==> src/rtl/mamba2_pkg.sv <==
// rtl/mamba2_pkg.sv - shared mamba2 constants and FP16 multiply helper
//
// Purpose : FP16 word width, default xD alignment geometry and the FP16 product
//           function used by the multiplier wrapper.
// Contents: FP16_W, DEF_H, DEF_P, DEF_MUL_LAT, DEF_FIFO_DEPTH, fp16_mul().
package mamba2_pkg;

    localparam int FP16_W         = 16;
    localparam int DEF_H          = 24;
    localparam int DEF_P          = 64;
    localparam int DEF_MUL_LAT    = 6;
    localparam int DEF_FIFO_DEPTH = 32;

    // IEEE binary16 multiply, round-to-nearest-even. Subnormal inputs and
    // results are flushed to signed zero; any NaN yields the canonical quiet NaN.
    function automatic logic [15:0] fp16_mul(input logic [15:0] a, input logic [15:0] b);
        logic               sgn;
        logic [4:0]         ea;
        logic [4:0]         eb;
        logic [9:0]         ma;
        logic [9:0]         mb;
        logic               a_nan;
        logic               b_nan;
        logic               a_inf;
        logic               b_inf;
        logic               a_zero;
        logic               b_zero;
        logic [21:0]        prod;
        logic signed [7:0]  exp_s;
        logic [10:0]        mant_r;
        logic               guard;
        logic               sticky;
        logic [15:0]        res;

        sgn    = a[15] ^ b[15];
        ea     = a[14:10];
        eb     = b[14:10];
        ma     = a[9:0];
        mb     = b[9:0];
        a_nan  = (ea == 5'h1F) && (ma != 10'd0);
        b_nan  = (eb == 5'h1F) && (mb != 10'd0);
        a_inf  = (ea == 5'h1F) && (ma == 10'd0);
        b_inf  = (eb == 5'h1F) && (mb == 10'd0);
        a_zero = (ea == 5'h00);
        b_zero = (eb == 5'h00);

        prod  = 22'({1'b1, ma}) * 22'({1'b1, mb});
        exp_s = $signed({3'b000, ea}) + $signed({3'b000, eb}) - 8'sd15;

        // Product of two 1.xxx mantissas lies in [1,4); normalise to 1.xxx.
        if (prod[21]) begin
            mant_r = {1'b0, prod[20:11]};
            guard  = prod[10];
            sticky = |prod[9:0];
            exp_s  = exp_s + 8'sd1;
        end else begin
            mant_r = {1'b0, prod[19:10]};
            guard  = prod[9];
            sticky = |prod[8:0];
        end

        if (guard && (sticky || mant_r[0])) begin
            mant_r = mant_r + 11'd1;
        end
        // Rounding carried into the hidden bit: mantissa becomes 1.000.
        if (mant_r[10]) begin
            mant_r = 11'd0;
            exp_s  = exp_s + 8'sd1;
        end

        if (a_nan || b_nan || (a_inf && b_zero) || (b_inf && a_zero)) begin
            res = 16'h7E00;
        end else if (a_inf || b_inf) begin
            res = {sgn, 5'h1F, 10'h000};
        end else if (a_zero || b_zero) begin
            res = {sgn, 15'h0000};
        end else if (exp_s >= 8'sd31) begin
            res = {sgn, 5'h1F, 10'h000};
        end else if (exp_s <= 8'sd0) begin
            res = {sgn, 15'h0000};
        end else begin
            res = {sgn, exp_s[4:0], mant_r[9:0]};
        end
        return res;
    endfunction

endpackage

==> src/rtl/fp16_mul_wrapper.sv <==
// rtl/fp16_mul_wrapper.sv - fixed-latency pipelined FP16 multiplier
//
// Purpose : result = a * b, valid_out asserted exactly LAT cycles after valid_in.
// Ports   : clk, rst (async active-high), flush (sync drop of in-flight valids),
//           valid_in, a, b, result, valid_out.
module fp16_mul_wrapper
    import mamba2_pkg::*;
#(
    parameter int LAT = DEF_MUL_LAT
) (
    input  logic              clk,
    input  logic              rst,
    input  logic              flush,
    input  logic              valid_in,
    input  logic [FP16_W-1:0] a,
    input  logic [FP16_W-1:0] b,
    output logic [FP16_W-1:0] result,
    output logic              valid_out
);

    logic [LAT-1:0]    r_vld;
    logic [FP16_W-1:0] r_res [LAT];

    always_ff @(posedge clk or posedge rst) begin
        if (rst) begin
            r_vld <= '0;
        end else if (flush) begin
            r_vld <= '0;
        end else begin
            r_vld <= (r_vld << 1) | LAT'(valid_in);
        end
    end

    // Data stages carry no reset; only the valid chain qualifies them.
    always_ff @(posedge clk) begin
        r_res[0] <= fp16_mul(a, b);
        for (int i = 1; i < LAT; i++) begin
            r_res[i] <= r_res[i-1];
        end
    end

    assign result    = r_res[LAT-1];
    assign valid_out = r_vld[LAT-1];

endmodule

==> src/rtl/xd_align.sv <==
// rtl/xd_align.sv - x*D[h] product generation and alignment with the y partial stream
//
// Purpose : Holds per-head D values, multiplies each streamed x by D[h], buffers
//           the products in a FIFO and pairs each with the matching ytmp word.
// Ports   : clk, rstn (async, active-high), clear_i (sync restart),
//           d_we_i/d_addr_i/d_data_i  D table write,
//           x_valid_i/x_i             x stream (p fastest, then h),
//           ytmp_valid_i/ytmp_i       y partial stream,
//           valid_o/ytmp_o/xD_o       aligned output pair,
//           count_o                   FIFO occupancy,
//           ovf_o/udf_o               sticky overflow/underflow flags
//                                     (only with XD_ALIGN_ERR_FLAGS_EN defined).
module xd_align
    import mamba2_pkg::*;
#(
    parameter int DW         = FP16_W,
    parameter int H          = DEF_H,
    parameter int P          = DEF_P,
    parameter int MUL_LAT    = DEF_MUL_LAT,
    parameter int FIFO_DEPTH = DEF_FIFO_DEPTH
) (
    input  logic                        clk,
    input  logic                        rstn,
    input  logic                        clear_i,
    input  logic                        d_we_i,
    input  logic [$clog2(H)-1:0]        d_addr_i,
    input  logic [DW-1:0]               d_data_i,
    input  logic                        x_valid_i,
    input  logic [DW-1:0]               x_i,
    input  logic                        ytmp_valid_i,
    input  logic [DW-1:0]               ytmp_i,
    output logic                        valid_o,
    output logic [DW-1:0]               ytmp_o,
    output logic [DW-1:0]               xD_o,
`ifdef XD_ALIGN_ERR_FLAGS_EN
    output logic                        ovf_o,
    output logic                        udf_o,
`endif
    output logic [$clog2(FIFO_DEPTH):0] count_o
);

    localparam int AW  = $clog2(H);
    localparam int PW  = (P > 1) ? $clog2(P) : 1;
    localparam int FAW = $clog2(FIFO_DEPTH);

    localparam logic [AW:0]   H_LIM    = (AW+1)'(H);
    localparam logic [AW-1:0] H_LAST   = AW'(H - 1);
    localparam logic [PW-1:0] P_LAST   = PW'(P - 1);
    localparam logic [FAW:0]  FULL_CNT = (FAW+1)'(FIFO_DEPTH);

    logic [DW-1:0]  r_d [H];
    logic [PW-1:0]  r_p_cnt;
    logic [AW-1:0]  r_h_cnt;
    logic [DW-1:0]  r_mem [FIFO_DEPTH];
    logic [FAW-1:0] r_wr_ptr;
    logic [FAW-1:0] r_rd_ptr;
    logic [FAW:0]   r_count;

    logic           w_x_acc;
    logic [DW-1:0]  w_d_sel;
    logic           w_mul_vld;
    logic [DW-1:0]  w_mul_res;
    logic           w_empty;
    logic           w_full;
    logic           w_pop;
    logic           w_push;

    // clear_i wins over any stream activity in the same cycle.
    assign w_x_acc = x_valid_i & ~clear_i;
    // Combinational read of the register: a same-cycle write lands after the edge.
    assign w_d_sel = r_d[r_h_cnt];

    always_ff @(posedge clk or posedge rstn) begin
        if (rstn) begin
            for (int i = 0; i < H; i++) begin
                r_d[i] <= '0;
            end
        end else if (d_we_i && ({1'b0, d_addr_i} < H_LIM)) begin
            r_d[d_addr_i] <= d_data_i;
        end
    end

    always_ff @(posedge clk or posedge rstn) begin
        if (rstn) begin
            r_p_cnt <= '0;
            r_h_cnt <= '0;
        end else if (clear_i) begin
            r_p_cnt <= '0;
            r_h_cnt <= '0;
        end else if (w_x_acc) begin
            if (r_p_cnt == P_LAST) begin
                r_p_cnt <= '0;
                r_h_cnt <= (r_h_cnt == H_LAST) ? '0 : r_h_cnt + 1'b1;
            end else begin
                r_p_cnt <= r_p_cnt + 1'b1;
            end
        end
    end

    fp16_mul_wrapper #(
        .LAT (MUL_LAT)
    ) u_mul (
        .clk       (clk),
        .rst       (rstn),
        .flush     (clear_i),
        .valid_in  (w_x_acc),
        .a         (x_i),
        .b         (w_d_sel),
        .result    (w_mul_res),
        .valid_out (w_mul_vld)
    );

    assign w_empty = (r_count == '0);
    assign w_full  = (r_count == FULL_CNT);
    // An empty FIFO refuses the pop even if a product arrives this cycle.
    assign w_pop   = ytmp_valid_i & ~w_empty & ~clear_i;
    // A full FIFO still accepts a push when a pop frees a slot in the same cycle.
    assign w_push  = w_mul_vld & (~w_full | w_pop) & ~clear_i;

    always_ff @(posedge clk) begin
        if (w_push) begin
            r_mem[r_wr_ptr] <= w_mul_res;
        end
    end

    always_ff @(posedge clk or posedge rstn) begin
        if (rstn) begin
            r_wr_ptr <= '0;
            r_rd_ptr <= '0;
            r_count  <= '0;
        end else if (clear_i) begin
            r_wr_ptr <= '0;
            r_rd_ptr <= '0;
            r_count  <= '0;
        end else begin
            if (w_push) begin
                r_wr_ptr <= r_wr_ptr + 1'b1;
            end
            if (w_pop) begin
                r_rd_ptr <= r_rd_ptr + 1'b1;
            end
            case ({w_push, w_pop})
                2'b10:   r_count <= r_count + 1'b1;
                2'b01:   r_count <= r_count - 1'b1;
                default: r_count <= r_count;
            endcase
        end
    end

    always_ff @(posedge clk or posedge rstn) begin
        if (rstn) begin
            valid_o <= 1'b0;
            xD_o    <= '0;
            ytmp_o  <= '0;
        end else begin
            valid_o <= w_pop;
            if (w_pop) begin
                xD_o   <= r_mem[r_rd_ptr];
                ytmp_o <= ytmp_i;
            end
        end
    end

    assign count_o = r_count;

`ifdef XD_ALIGN_ERR_FLAGS_EN
    logic r_ovf;
    logic r_udf;

    always_ff @(posedge clk or posedge rstn) begin
        if (rstn) begin
            r_ovf <= 1'b0;
            r_udf <= 1'b0;
        end else if (clear_i) begin
            r_ovf <= 1'b0;
            r_udf <= 1'b0;
        end else begin
            if (w_mul_vld && w_full && !w_pop) begin
                r_ovf <= 1'b1;
            end
            if (ytmp_valid_i && w_empty) begin
                r_udf <= 1'b1;
            end
        end
    end

    assign ovf_o = r_ovf;
    assign udf_o = r_udf;
`endif

endmodule

==> config.mk <==
export PLATFORM = ihp-sg13g2
export DESIGN_NAME = xd_align
export DESIGN_NICKNAME = d
export VERILOG_FILES = /design/src/rtl/mamba2_pkg.sv /design/src/rtl/fp16_mul_wrapper.sv /design/src/rtl/xd_align.sv
export SDC_FILE = /design/constraint.sdc
export NUM_CORES = 2
export LEC_CHECK = 0
export ABC_AREA = 1
export BUFFER_PORTS_ARGS = -buffer_cell sg13g2_buf_2
export CAP_MARGIN = 15
export CORE_ASPECT_RATIO = 1.75
export CORE_MARGIN = 35
export CORE_UTILIZATION = 67
export DETAILED_ROUTE_END_ITERATION = 8
export PLACE_DENSITY_LB_ADDON = 0.25
export RECOVER_POWER = 25
export SYNTH_ARGS = -nofsm -noshare
export SYNTH_HDL_FRONTEND = slang
export SYNTH_SLANG_ARGS = --single-unit
==> constraint.sdc <==
create_clock -name clk -period 21.4 [get_ports clk]
set_clock_uncertainty 0.05 [all_clocks]
set_input_delay 1.07 -clock clk [delete_from_list [all_inputs] [get_ports clk]]
set_output_delay 1.07 -clock clk [all_outputs]
set_load 0.02 [all_outputs]
==> results.py <==
metrics = {
    "outcome": {
        "status": "finished, violations left",
        "violations": "max-fanout violations",
    },
    "sta": {
        "rsz0062_at_grt": "false",
        "setup_tns_ns": 0,
        "drv_fanout": 1,
        "tightest_slew_ns": 0.7452,
        "hold_viol": 0,
        "fin_crit_ns": 6.518,
        "max_freq_mhz": 153.4,
        "drv_slew": 0,
        "relSlewSlack": 0.7028,
        "finalWorstSetupSlack_ns": 14.88,
        "setup_violations": 0,
        "period_share": 0.3046,
    },
    "power": {
        "switching_share": 0.2199,
        "switchingPower_mw": 1.293,
        "power.density_nw_per_um2": 52.62,
        "power_frac_seq": 0.509,
        "p_leak_nw": 2843,
        "internal_power_mw": 4.582,
        "power_frac_clock": 0.321,
        "pwr-share-comb": 0.170,
        "irDropWorstVdd_mv": 2.833,
    },
    "floorplanning": {
        "die_w_um": 359.8,
        "floorplan.die.height_um": 577.2,
        "die-area_um2": 207700,
        "tapCellCount": 0,
        "io_pins": 98,
        "core_area_um2": 145500,
        "start_util": 0.6768,
        "placementRows": 133,
    },
    "critical_path": {
        "critPathArrivalTime_ns": 6.74,
        "max_stage_delay_ns": 0.35,
        "required_ns": 21.63,
        "timing.critical_path.mode_cell": "nand2_2",
        "r2r_cells": 54,
        "slowest_stage": "dfrbpq_1",
        "cp-end-kind": "flip-flop",
        "cp_max_fo": 8,
        "path_class": "flip-flop to flip-flop",
        "start_kind": "flip-flop",
    },
    "synthesis": {
        "synth_comb_area_leader": "simple AND/OR/NAND/NOR gates",
        "seq_area_frac_synth": 0.5263,
        "synth.mux.area_fraction": 0.007185,
        "dominantRegCellSynth": "dfrbpq_1",
        "synth_area_leaders": "dfrbpq_1 (53%), nand2_1 (10%), o21ai_1 (9.7%), nand3_1 (4.5%), buf_1 (3.3%)",
        "synth_top_area_share": 0.5263,
        "netlist_instances": 6318,
        "synth_top_area_cell": "dfrbpq_1",
        "yosysUniqueCellTypes": 39,
        "yosysWarningCount": 1,
        "synth-compound-area-share": 0.1463,
        "syn_area_per_cell_um2": 15.59,
        "syn_area_um2": 98490,
        "ys_ff_latch": 1058,
        "synthXorXnorAreaFrac": 0.02476,
        "synthSimpleGateAreaFrac": 0.2193,
    },
    "cells_and_area": {
        "area_growth_syn_to_layout_pct": 13.42,
        "layout_commonest_cell": "nand2_1",
        "fill_cells": 6058,
        "fin_cells": 7346,
        "mostFrequentLayoutCells": "nand2_1 (1,401), dfrbpq_1 (1,058), o21ai_1 (1,056)",
        "antenna_cells": 0,
        "fin_nets": 7400,
        "drive_gt1_frac": 0.06983,
    },
    "clock_tree": {
        "numCtsBuffers": 182,
        "cts_setup_buffers": 0,
        "clock_latency_ns": 0.43,
        "cts_sinks": 1058,
        "cts_resized": 0,
        "holdBufCountCts": 0,
        "htreeDepth": 5,
        "clock-root-buffer": "buf_16",
        "cts_tree": "done",
        "path_clk_slew_ns": 0.02,
        "cts_buffer_depth": 4,
    },
    "placed_design": {
        "globalplace.congestion": 0.4989,
        "hpwl_um": 162500,
        "port_buffers": 97,
        "dp_cells": 7157,
        "dp_worst_setup_slack_ns": 14.97,
    },
    "drt": {
        "routed_wirelength_um": 214600,
        "vias_per_cell": 6.636,
        "dr.first_iter.drc_count": 4214,
        "routedWlPerCell_um": 29.21,
        "drt_pass1_iterations": 5,
        "via_count": 48750,
        "drc": 0,
        "ant_nets": 0,
    },
    "global_route": {
        "grt_pass1_wl_um": 324000,
        "antenna_found_initial": 0,
        "grt_pass1_vias": 44410,
        "grt_use_total": 0.1315,
        "grt_start_max_net_pins": 17,
        "grt_overflow": 0,
    },
    "job": {
        "maxCapViolCount": 0,
    },
    "hold_path": {
        "hold-path-cell-count": 0,
        "hold_path_class": "flip-flop to flip-flop",
    },
}
Yosys cell counts, types with 3 or more instances:
master / n
buf_16: 23
a21o_1: 24
nor2_1: 171
nor2b_1: 67
or2_1: 3
nand2b_1: 234
nand4_1: 14
a22oi_1: 107
inv_2: 18
and3_1: 5
nand2b_2: 7
nor2_2: 27
nor2b_2: 14
nor4_1: 6
nand3b_1: 5
a21oi_2: 25
buf_1: 452
dfrbpq_1: 1058
o21ai_1: 1056
inv_4: 7
inv_1: 316
buf_8: 32
nand2_1: 1400
xnor2_1: 100
a21oi_1: 275
nor3_1: 42
nand3_1: 491
mux2_1: 39
a221oi_1: 35
and2_1: 24
nand2_2: 132
buf_4: 19
buf_2: 17
xor2_1: 68
cell families (layout without fill, tap and decap cells):
group | after synthesis | after routing
mux | 39 | 39
xor+xnor | 168 | 168
simple gates | 2644 | 2644
buf+inv | 886 | 1307
other cells | 1 | 608
compound gates | 1522 | 1522
flops | 1058 | 1058
worst max-delay path, delay by kind of cell, from the launching register on:
family                 cells  cell delay, ns
buffers and inverters     12            1.79
XOR/XNOR                   1            0.12
AO/OA/AOI/OAI              2            0.12
AND/OR/NAND/NOR           39            3.95
flip-flops                 1            0.35
layout make-up:
type                    instances  area (µm²)  share of cell area
tie cells                     608        4413             0.03950
flip-flops and latches       1058       51830              0.4640
repair buffers                775        5795             0.05188
clock inverters                 1       5.443          0.00004873
inverters                     343        1974             0.01767
clock buffers                 188        8528             0.07634
multi-input cells            4373       39160              0.3505
path summary, 6_finish.rpt:
kind | slack [ns] | end | from
max in group asynchronous | 18.61 | r_d[71] | rstn
max reg2reg | 14.88 | u_mul.r_res[0][4] | r_h_cnt[1]
min reg2reg | 0.13 | u_mul.r_res[5][3] | u_mul.r_res[4][3]
min in group asynchronous | 0.92 | r_d[317] | rstn
min | 0.13 | u_mul.r_res[5][3] | u_mul.r_res[4][3]
max | 14.88 | u_mul.r_res[0][4] | r_h_cnt[1]
registers in the layout, indices dropped and copies added, names as in the netlist, 6 cells and up:
signal and cells:
u_mul.r_res 96, r_d 384, count_o 6, ytmp_o 16, r_mem 512, r_p_cnt 6
u_mul.r_vld 6, xD_o 16
power by group through the flow:
stage / Clock (mW) / Sequential [mW] / Combinational [mW]
detailed placement: 0 / 3.01 / 0.983
finish: 1.89 / 2.99 / 0.999
global route: 1.96 / 3.00 / 1.11
CTS: 1.89 / 2.99 / 0.990
global placement: 0 / 3.00 / 0.960
floorplan: 0 / 3.03 / 0.785
metrics by stage:
stage	power [mW]	utilization	hold WS, ns	instance area (µm²)
floorplan	3.814	-	0.1336	102900
global placement	3.964	0.7091	0.1336	103200
detailed placement	3.991	0.7091	0.1342	103200
CTS	5.868	0.7677	0.1061	111700
global route	6.063	0.7676	0.1026	111700
finish	5.877	0.7676	0.1320	111700
routing by layer:
| layer | wire (µm) | vias to the layer above | global-route usage |
|---|---|---|---|
| Metal1 | - | 23130 | - |
| Metal3 | 74450 | 2930 | 0.1616 |
| Metal2 | 113600 | 22650 | 0.3635 |
| Metal4 | 26180 | 42 | 0.02121 |
| Metal5 | 303 | - | 0 |
Power figures use the tool's default switching activity.
